### src/rtl/memory_responder_if.sv
// Request/response bundle between a requester (instruction and data ports)
// and the single-ported memory responder.
interface memory_responder_if;
    logic        i_readM;
    logic [15:0] i_address;
    logic [15:0] i_data;
    logic        i_ready;
    logic        d_readM;
    logic        d_writeM;
    logic [15:0] d_address;
    logic [15:0] d_wdata;
    logic [15:0] d_rdata;
    logic        d_ready;

    modport master (
        output i_readM, i_address, d_readM, d_writeM, d_address, d_wdata,
        input  i_data, i_ready, d_rdata, d_ready
    );

    modport slave (
        input  i_readM, i_address, d_readM, d_writeM, d_address, d_wdata,
        output i_data, i_ready, d_rdata, d_ready
    );
endinterface

### src/rtl/memory_responder.sv
// Single-ported 16-bit memory serving an instruction and a data port,
// one access in flight, fixed LATENCY edges from request sampling to ready.
module memory_responder #(
    parameter int LATENCY   = 2,
    parameter int ADDR_BITS = 8
) (
    input  logic                clk,
    input  logic                reset_n,
    memory_responder_if.slave   bus
);

    typedef enum logic [1:0] {
        IDLE,
        BUSY_I,
        BUSY_D,
        DONE
    } state_t;

    state_t                 r_state;
    state_t                 w_next;
    logic [3:0]             r_cnt;
    logic [ADDR_BITS-1:0]   r_addr;
    logic [15:0]            r_wdata;
    logic                   r_write;
    logic                   r_port_d;
    logic [15:0]            r_i_data;
    logic [15:0]            r_d_rdata;
    logic [15:0]            r_mem [2**ADDR_BITS];

    logic                   w_sample_d;
    logic                   w_sample_i;
    logic                   w_busy;
    logic                   w_finish;
    logic                   w_unused;

    // Upper address bits are deliberately ignored so addresses wrap.
    assign w_unused = &{1'b0, bus.i_address, bus.d_address};

    always_comb begin
        w_sample_d = (r_state == IDLE) && (bus.d_readM || bus.d_writeM);
        w_sample_i = (r_state == IDLE) && !w_sample_d && bus.i_readM;
        w_busy     = (r_state == BUSY_I) || (r_state == BUSY_D);
        w_finish   = w_busy && (r_cnt == '0);
    end

    always_comb begin
        w_next = r_state;
        case (r_state)
            IDLE: begin
                if (w_sample_d)
                    w_next = BUSY_D;
                else if (w_sample_i)
                    w_next = BUSY_I;
            end
            BUSY_I,
            BUSY_D: begin
                if (r_cnt == '0)
                    w_next = DONE;
            end
            DONE:    w_next = IDLE;
            default: w_next = IDLE;
        endcase
    end

    always_ff @(posedge clk) begin
        if (!reset_n)
            r_state <= IDLE;
        else
            r_state <= w_next;
    end

    always_ff @(posedge clk) begin
        if (!reset_n) begin
            r_cnt     <= '0;
            r_i_data  <= '0;
            r_d_rdata <= '0;
        end else begin
            if (w_sample_d || w_sample_i)
                r_cnt <= 4'(LATENCY - 1);
            else if (w_busy && (r_cnt != '0))
                r_cnt <= r_cnt - 4'd1;

            if (w_finish && !r_write) begin
                if (r_port_d)
                    r_d_rdata <= r_mem[r_addr];
                else
                    r_i_data  <= r_mem[r_addr];
            end
        end
    end

    // Access descriptor captured only at the sampling edge.
    always_ff @(posedge clk) begin
        if (w_sample_d || w_sample_i) begin
            r_port_d <= w_sample_d;
            r_write  <= w_sample_d && bus.d_writeM;
            r_addr   <= w_sample_d ? bus.d_address[ADDR_BITS-1:0]
                                   : bus.i_address[ADDR_BITS-1:0];
            r_wdata  <= bus.d_wdata;
        end
    end

    // Contents survive reset; a reset edge simply suppresses the commit.
    always_ff @(posedge clk) begin
        if (reset_n && w_finish && r_write)
            r_mem[r_addr] <= r_wdata;
    end

    assign bus.i_ready = (r_state == DONE) && !r_port_d;
    assign bus.d_ready = (r_state == DONE) &&  r_port_d;
    assign bus.i_data  = r_i_data;
    assign bus.d_rdata = r_d_rdata;

endmodule

### src/flat_wrapper.sv
// flat-port wrapper written by rule: the top's interface ports become plain ports
module memory_responder_flat 
#(
    parameter int LATENCY   = 2,
    parameter int ADDR_BITS = 8
)
  (clk, reset_n, bus_i_readM, bus_i_address, bus_d_readM, bus_d_writeM, bus_d_address, bus_d_wdata, bus_i_data, bus_i_ready, bus_d_rdata, bus_d_ready);
  memory_responder_if bus_i ();
  input  logic clk;
  input  logic reset_n;
  input wire logic [$bits(bus_i.i_readM)-1:0] bus_i_readM;
  input wire logic [$bits(bus_i.i_address)-1:0] bus_i_address;
  input wire logic [$bits(bus_i.d_readM)-1:0] bus_d_readM;
  input wire logic [$bits(bus_i.d_writeM)-1:0] bus_d_writeM;
  input wire logic [$bits(bus_i.d_address)-1:0] bus_d_address;
  input wire logic [$bits(bus_i.d_wdata)-1:0] bus_d_wdata;
  output wire logic [$bits(bus_i.i_data)-1:0] bus_i_data;
  output wire logic [$bits(bus_i.i_ready)-1:0] bus_i_ready;
  output wire logic [$bits(bus_i.d_rdata)-1:0] bus_d_rdata;
  output wire logic [$bits(bus_i.d_ready)-1:0] bus_d_ready;
  assign bus_i.i_readM = bus_i_readM;
  assign bus_i.i_address = bus_i_address;
  assign bus_i.d_readM = bus_d_readM;
  assign bus_i.d_writeM = bus_d_writeM;
  assign bus_i.d_address = bus_d_address;
  assign bus_i.d_wdata = bus_d_wdata;
  assign bus_i_data = bus_i.i_data;
  assign bus_i_ready = bus_i.i_ready;
  assign bus_d_rdata = bus_i.d_rdata;
  assign bus_d_ready = bus_i.d_ready;
  memory_responder #(.LATENCY(LATENCY), .ADDR_BITS(ADDR_BITS)) u_core (.clk(clk), .reset_n(reset_n), .bus(bus_i));
endmodule
### config.mk
export PLATFORM = ihp-sg13g2
export DESIGN_NAME = memory_responder_flat
export DESIGN_NICKNAME = d
export VERILOG_FILES = /design/src/rtl/memory_responder_if.sv /design/src/rtl/memory_responder.sv /design/src/flat_wrapper.sv
export SDC_FILE = /design/constraint.sdc
export NUM_CORES = 2
export LEC_CHECK = 0
export ABC_CLOCK_PERIOD_IN_PS = 2500
export BUFFER_PORTS_ARGS = -buffer_cell sg13g2_buf_2
export CORE_AREA = 24 24 1124 1127
export DETAILED_ROUTE_END_ITERATION = 8
export DIE_AREA = 0 0 1148 1151
export PLACE_DENSITY = 0.52
export SKIP_LAST_GASP = 1
export SYNTH_ARGS = -nofsm -noshare
export SYNTH_HDL_FRONTEND = slang
export SYNTH_SLANG_ARGS = --single-unit
### constraint.sdc
create_clock -name clk -period 2.5 [get_ports clk]
set_clock_uncertainty 0.15 [all_clocks]
set_input_delay 0.5 -clock clk [delete_from_list [all_inputs] [get_ports clk]]
set_output_delay 0.5 -clock clk [all_outputs]
set_load 0.05 [all_outputs]
### ihp-sg13g2_excerpts/config.mk
# Excerpt of ihp-sg13g2/config.mk
# A value set with ?= is a default, which the design's own settings replace.
export DONT_USE_CELLS += \
sg13g2_lgcp_1 \
sg13g2_sighold \
sg13g2_slgcp_1 \
sg13g2_dfrbp_2
export CORE_MARGIN ?= 17.5
export PLACE_DENSITY ?= 0.65
export MIN_ROUTING_LAYER    ?= Metal2
export MAX_ROUTING_LAYER    ?= Metal5
### ihp-sg13g2_excerpts/tech.lef
# Excerpt of ihp-sg13g2/lef/sg13g2_tech.lef
LAYER Metal1
  TYPE ROUTING ;
  DIRECTION HORIZONTAL ;
  PITCH 0.42 ;
  WIDTH 0.16 ;
END Metal1
LAYER Metal2
  TYPE ROUTING ;
  DIRECTION VERTICAL ;
  PITCH 0.48 ;
  WIDTH 0.20 ;
END Metal2
LAYER Metal3
  TYPE ROUTING ;
  DIRECTION HORIZONTAL ;
  PITCH 0.42 ;
  WIDTH 0.20 ;
END Metal3
LAYER Metal4
  TYPE ROUTING ;
  DIRECTION VERTICAL ;
  PITCH 0.48 ;
  WIDTH 0.20 ;
END Metal4
LAYER Metal5
  TYPE ROUTING ;
  DIRECTION HORIZONTAL ;
  PITCH 0.42 ;
  WIDTH 0.20 ;
END Metal5
# Excerpt of ihp-sg13g2/lef/sg13g2_stdcell.lef
SITE CoreSite
  CLASS CORE ;
  SIZE 0.48 BY 3.78 ;
END CoreSite
### ihp-sg13g2_excerpts/setRC.tcl
# Excerpt of ihp-sg13g2/setRC.tcl
# Resistance in kohm and capacitance in pF, per um of wire. Final timing uses extracted values instead.
set_layer_rc -layer Metal2 -resistance 2.53519E-03 -capacitance 1.69121E-04
set_layer_rc -layer Metal3 -resistance 1.54329E-03 -capacitance 1.82832E-04
set_layer_rc -layer Metal4 -resistance 6.31424E-04 -capacitance 1.66454E-04
set_layer_rc -layer Metal5 -resistance 6.84051E-04 -capacitance 8.57431E-05
set_wire_rc -signal -resistance 2.07259E-03 -capacitance 1.73072E-04
set_wire_rc -clock -resistance 2.48603E-03 -capacitance 1.44812E-04
### ihp-sg13g2_excerpts/cells.lib
/* Parts of the Liberty data used for synthesis and timing (excerpt, values as in the source).
   Cells: for some kinds of gate, the type with the most instances after synthesis. Some cells of
   the worst setup path after synthesis are included. Delay tables are given for some arcs of that
   path, cut to the rows and columns near its slews and loads. Other cells, attributes and tables
   are omitted. */
/* ihp-sg13g2/lib/sg13g2_stdcell_typ_1p20V_25C.lib */
library (sg13g2_stdcell_typ_1p20V_25C) {
  delay_model : table_lookup;
  capacitive_load_unit (1,pf);
  leakage_power_unit : "1pW";
  time_unit : "1ns";
  voltage_unit : "1V";
  nom_temperature : 25;
  nom_voltage : 1.2;
  operating_conditions (sg13g2_stdcell_typ_1p20V_25C) {
    process : 1;
    temperature : 25;
    voltage : 1.2;
  }
  lu_table_template (TIMING_DELAY_7x7ds1) {
    variable_1 : input_net_transition;
    variable_2 : total_output_net_capacitance;
  }
  cell (sg13g2_a21oi_1) {
    area : 9.072;
    pin (Y) {
      direction : "output";
      function : "!((A1*A2)+B1)";
      max_capacitance : 0.3;
      timing () {
        related_pin : "A2";
        timing_sense : negative_unate;
        timing_type : combinational;
        cell_fall (TIMING_DELAY_7x7ds1) {
          index_1 ("0.0186, 0.0966");
          index_2 ("0.001, 0.0234");
          values ( \
            "0.0437264, 0.138243", \
            "0.0725252, 0.175583" \
          );
        }
      }
    }
    pin (A1) {
      direction : "input";
      capacitance : 0.00301392;
    }
    pin (A2) {
      direction : "input";
      capacitance : 0.00304949;
    }
    pin (B1) {
      direction : "input";
      capacitance : 0.00287829;
    }
  }
  cell (sg13g2_and3_1) {
    area : 12.7008;
    pin (X) {
      direction : "output";
      function : "(A*B*C)";
      max_capacitance : 0.3;
      timing () {
        related_pin : "B";
        timing_sense : positive_unate;
        timing_type : combinational;
        cell_rise (TIMING_DELAY_7x7ds1) {
          index_1 ("0.0186, 0.0966, 0.174");
          index_2 ("0.001, 0.0234");
          values ( \
            "0.0991048, 0.174572", \
            "0.129781, 0.205969", \
            "0.152556, 0.230409" \
          );
        }
      }
    }
    pin (A) {
      direction : "input";
      capacitance : 0.00253572;
    }
    pin (B) {
      direction : "input";
      capacitance : 0.00251441;
    }
    pin (C) {
      direction : "input";
      capacitance : 0.00252248;
    }
  }
  cell (sg13g2_buf_1) {
    area : 7.2576;
    cell_leakage_power : 110.317;
    pin (X) {
      direction : "output";
      function : "A";
      max_capacitance : 0.3;
    }
    pin (A) {
      direction : "input";
      capacitance : 0.00226339;
    }
  }
  cell (sg13g2_buf_2) {
    area : 9.072;
    pin (X) {
      direction : "output";
      function : "A";
      max_capacitance : 0.6;
      timing () {
        related_pin : "A";
        timing_sense : positive_unate;
        timing_type : combinational;
        cell_rise (TIMING_DELAY_7x7ds1) {
          index_1 ("0.0186, 0.0966, 0.174");
          index_2 ("0.078, 0.1296, 0.216");
          values ( \
            "0.169967, 0.241918, 0.362315", \
            "0.20844, 0.280341, 0.400506", \
            "0.234213, 0.306203, 0.42641" \
          );
        }
      }
    }
    pin (A) {
      direction : "input";
      capacitance : 0.00261926;
    }
  }
  cell (sg13g2_dfrbpq_1) {
    area : 48.9888;
    cell_leakage_power : 510.516;
    pin (Q) {
      direction : "output";
      function : "IQ";
      max_capacitance : 0.3;
      timing () {
        related_pin : "CLK";
        timing_sense : non_unate;
        timing_type : rising_edge;
        cell_rise (TIMING_DELAY_7x7ds1) {
          index_1 ("0.0186, 0.0966");
          index_2 ("0.001, 0.0234");
          values ( \
            "0.156312, 0.221556", \
            "0.193883, 0.259702" \
          );
        }
      }
    }
    pin (CLK) {
      direction : "input";
      capacitance : 0.00276968;
    }
    pin (D) {
      direction : "input";
      capacitance : 0.00141962;
    }
    pin (RESET_B) {
      direction : "input";
      capacitance : 0.00508666;
    }
    ff (IQ,IQN) {
      clear : "RESET_B'";
      clocked_on : "CLK";
      next_state : "D";
    }
  }
  cell (sg13g2_mux2_1) {
    area : 18.144;
    cell_leakage_power : 246.339;
    pin (X) {
      direction : "output";
      function : "(!S*A0)+(S*A1)";
      max_capacitance : 0.3;
    }
    pin (A0) {
      direction : "input";
      capacitance : 0.00278055;
    }
    pin (A1) {
      direction : "input";
      capacitance : 0.00288461;
    }
    pin (S) {
      direction : "input";
      capacitance : 0.00505031;
    }
  }
  cell (sg13g2_mux4_1) {
    area : 38.1024;
    pin (X) {
      direction : "output";
      function : "(A0*(!S0*!S1))+(A1*(S0*!S1))+(A2*(!S0*S1))+(A3*(S0*S1))";
      max_capacitance : 0.3;
      timing () {
        related_pin : "A3";
        timing_sense : positive_unate;
        timing_type : combinational;
        cell_fall (TIMING_DELAY_7x7ds1) {
          index_1 ("0.0186, 0.0966, 0.174");
          index_2 ("0.001, 0.0234");
          values ( \
            "0.171646, 0.252591", \
            "0.202228, 0.283032", \
            "0.227146, 0.308496" \
          );
        }
      }
    }
    pin (A0) {
      direction : "input";
      capacitance : 0.0027824;
    }
    pin (A1) {
      direction : "input";
      capacitance : 0.00275974;
    }
    pin (A2) {
      direction : "input";
      capacitance : 0.00278105;
    }
    pin (A3) {
      direction : "input";
      capacitance : 0.00284281;
    }
    pin (S0) {
      direction : "input";
      capacitance : 0.00824878;
    }
    pin (S1) {
      direction : "input";
      capacitance : 0.00501805;
    }
  }
  cell (sg13g2_nand2_1) {
    area : 7.2576;
    cell_leakage_power : 81.2456;
    pin (Y) {
      direction : "output";
      function : "!(A*B)";
      max_capacitance : 0.3;
    }
    pin (A) {
      direction : "input";
      capacitance : 0.00288593;
    }
    pin (B) {
      direction : "input";
      capacitance : 0.00297812;
    }
  }
}
# Cells and area after synthesis, for the excerpt's cell types
[synth_cell_usage]
columns = ["cell_type", "n", "area_um2"]
rows = [
  ["mux2_1", 4233, 76803.6],
  ["dfrbpq_1", 4168, 204185.3],
  ["mux4_1", 1070, 40769.6],
  ["buf_1", 557, 4042.5],
  ["nand2_1", 244, 1770.9],
  ["a21oi_1", 115, 1043.3],
  ["buf_2", 105, 952.6],
  ["and3_1", 5, 63.5],
  ["types not in the excerpt (33)", 2080, 32090.1],
  ["total", 12577, 361721.2],
]

# Cell delays on the worst setup path before layout
# OpenSTA, ideal clock, no wires.
[synth_launch]
kind = "register to register"
launch_clk_at_ns = 0.0000
[synth_arcs]
columns = ["cell_type", "arc", "edge_in_out", "input_transition_ns", "output_load_pF", "arc_delay_ns", "out_arrival_ns"]
rows = [
  ["dfrbpq_1", "CLK to Q", "rise to rise", 0.0000, 0.0087, 0.1698, 0.1698],
  ["buf_8", "A to X", "rise to rise", 0.0467, 0.0261, 0.0794, 0.2492],
  ["buf_8", "A to X", "rise to rise", 0.0277, 0.0719, 0.0881, 0.3372],
  ["buf_8", "A to X", "rise to rise", 0.0490, 0.0695, 0.0976, 0.4348],
  ["buf_2", "A to X", "rise to rise", 0.0485, 0.0840, 0.1932, 0.6280],
  ["mux4_1", "S0 to X", "rise to fall", 0.1794, 0.0028, 0.2675, 0.8954],
  ["mux4_1", "A3 to X", "fall to fall", 0.0398, 0.0027, 0.1862, 1.0817],
  ["mux2_1", "A0 to X", "fall to fall", 0.0387, 0.0029, 0.1118, 1.1934],
  ["a221oi_1", "B1 to Y", "fall to rise", 0.0355, 0.0051, 0.1379, 1.3314],
  ["and3_1", "B to X", "rise to rise", 0.1335, 0.0031, 0.1478, 1.4792],
  ["a21oi_1", "A2 to Y", "rise to fall", 0.0345, 0.0014, 0.0514, 1.5307],
]
[synth_path_end]
arrival_time_ns = 1.5307
required_time_ns = 2.2265
slack_ns = 0.6958

==> impl_metrics.tcl <==
set metrics [dict create \
    critPathMaxFanout 7 \
    drt_iter0_markers 6153 \
    gp_congestion 0.497 \
    worstSetupStartpointType "register" \
    finalCritPeriodShare_pct 108 \
    clkTransAtPathRegs_ps 30 \
    htreeDepth 7 \
    yosysTopAreaCellShare_pct 56.4 \
    violations "fanout limit, setup timing" \
    cp-end-kind "register" \
    drv_fanout 4 \
    syn_area_per_cell_um2 28.8 \
    cp_slowest_cell "a221oi_1" \
    cts_buffers 718 \
    finalSetupViolCount 29 \
    drive_above_1_share_pct 14.1 \
    totalWireLength_um 916000 \
    ir_drop_uv 11300 \
    r2r_cells 15 \
    synth_ff_type "dfrbpq_1" \
    fmax_mhz 370 \
    hp-class "register to register" \
    grt_setup_unrepaired "yes" \
    cts.sinks 4168 \
    crit_path_cell_trace "buf_16 -> buf_16 -> buf_2 -> buf_8 -> buf_16 -> buf_8 -> mux4_1 -> mux4_1 -> mux4_1 -> buf_8 -> a221oi_1 -> buf_4 -> nor4_2 -> nand2_1 -> a21oi_1" \
    viasPerCell 6.15 \
    clkLatencyLatePin_ps 590 \
    ioPinCount 87 \
    pwr_density_cell_nw_per_um2 484 \
    yosys-top-cells-area "dfrbpq_1 56%, mux2_1 21%, mux4_1 11%, buf_8 2.9%, buf_16 1.4%" \
    cp.required_ps 2800 \
    fin_ws_ps -204 \
    yosys.area.top_type "dfrbpq_1" \
    syn_area_um2 362000 \
    vias 116975 \
    rows 291 \
    hold_depth 2 \
    outcome "finished with violations" \
    ff2ff_setup_slack_ps -200 \
    antenna_found_initial 40 \
    fin_hold_ws_ps 148 \
    dpl_worst_slack_ps -698 \
    hold_viol 0 \
    critPathArrivalTime_ps 3000 \
    core-area_um2 1210000 \
    cap_violations 0 \
    ys_ff_latch 4168 \
    drc 0 \
    cts_root_buffer "buf_16" \
    ant_nets 0 \
    yosysSeqAreaShare_pct 56.4 \
    synth_most_common_cell "mux2_1" \
    grt_max_degree 17 \
    drt_first_pass_iters 6 \
    placed_cell_area_um2 400000 \
    dieWidth_um 1150 \
    p_leak_nw 51400 \
    yosys-top-cells-count "4233 x mux2_1, 4168 x dfrbpq_1, 1070 x mux4_1" \
    final_area_um2 439000 \
    max_stage_delay_ps 400 \
    num_tap_cells 0 \
    clock_path_buffers 5 \
    die_h_um 1150 \
    worstSetupPathType "register to register" \
    grt_pass1_vias 126765 \
    hpwl_um 711000 \
    portBuffers 70 \
    tritoncts "built" \
    start_util_pct 29.9 \
    grt-ovfl-total 0 \
    drv_slew 0 \
    ys_types 41 \
    finalNetCount 19053 \
    grt_pass1_wl_um 1240000 \
    period_minus_slack_ps 2700 \
    area_delta_synth_final_pct 21.3 \
    dieArea_um2 1320000 \
    yosysWarnings 1 \
    worstMarginPinSlew_ps 873 \
    wl_per_cell_um 48.2 \
    final_util_pct 36.3 \
    slew-limit-headroom_pct 65.2 \
    grt_use_total_pct 8.69 \
    postSynthCellCount 12577 \
]
[worst max-delay path: cells and delay by family (launching register included)]
kind / cells / cell delay (ps)
AOI/OAI and AO/OA: 2 / 470
buffers and inverters: 8 / 830
DFF: 1 / 230
muxes: 3 / 750
and+or+nand+nor: 2 / 120
[per-layer routing]
layer   global-route usage (%)  wire length (um)
Metal4                   0.306             23600
Metal2                    19.0            444000
Metal3                    15.7            447000
Metal5                  0.0490              2110
[flip-flops by register name (all words and copies together), names as in the netlist, named ones only]
register	count
u_core.r_addr	8
u_core.r_port_d	1
u_core.r_write	1
u_core.r_cnt	4
u_core.r_state	2
u_core.r_wdata	16
u_core.r_mem	4096
u_core.bus.d_rdata	16
u_core.bus.i_data	16
[where the power goes]
part	switching, mW	internal [mW]
Clock	21.7	42.3
Combinational	25.2	25.9
Sequential	1.78	95.5
Total	48.7	164
[kinds of logic (layout without fill, tap and decap cells)]
group,Yosys count,in the layout,synth area share (%)
and+or+nand+nor,985,985,2.34
buffers and inverters,1533,3796,6.87
AOI/OAI and AO/OA,525,525,1.49
muxes,5363,5363,32.8
other,1,4181,0.00201
DFF,4168,4168,56.4
xor gates and xnor gates,2,2,0.00803
[stage by stage]
step | TNS, ps | power (mW) | instances
2_1_floorplan | 0 | 126 | 16744
3_3_place_gp | -9440 | 147 | 18104
3_5_place_dp | -13150 | 147 | 18105
4_1_cts | -3420 | 212 | 18889
5_1_grt | -8130 | 218 | 19007
6_report | -2810 | 212 | 19020
[final timing paths]
| path | to | from |
|---|---|---|
| setup / recovery | u_core.bus.d_rdata[1] | register |
| hold / removal | u_core.r_cnt[3] | u_core.r_cnt[3] |
| setup reg to reg | u_core.bus.d_rdata[1] | register |
| hold reg to reg | u_core.r_cnt[3] | u_core.r_cnt[3] |
[layout by cell type (no fill, tap or decap), types with 48 or more instances in the layout]
cell         n
tiehi     4168
nand2b_1   132
buf_8      450
and2_1      50
dfrbpq_1  4162
buf_2      690
nor2_1     215
o21ai_1    205
mux2_2      76
nand3_1     82
a221oi_1    65
mux4_1    1070
nor2_2      48
a22oi_1    127
buf_16     833
nand2_1    214
buf_1     1342
mux2_1    4217
nand2_2     99
buf_4      421
a21oi_1     94
[cell type report]
type | count | area (um^2)
timing repair buffer | 3042 | 38100
clock buffer | 727 | 33000
tie | 4168 | 30200
sequential | 4168 | 204000
antenna | 13 | 70.8
multi-input combinational | 6875 | 133000
inverter | 27 | 160
fill | 72188 | 771000
[repair_timing]
action | in CTS | in global routing
pin swaps | 42 | 110
endpoints found under the hold margin | 37 | 2
hold buffers | 32 | 1
resized for setup | 176 | 270
setup buffers | 29 | 129
setup endpoints to repair | 80 | 1172
(Power assumes the default switching activity.)
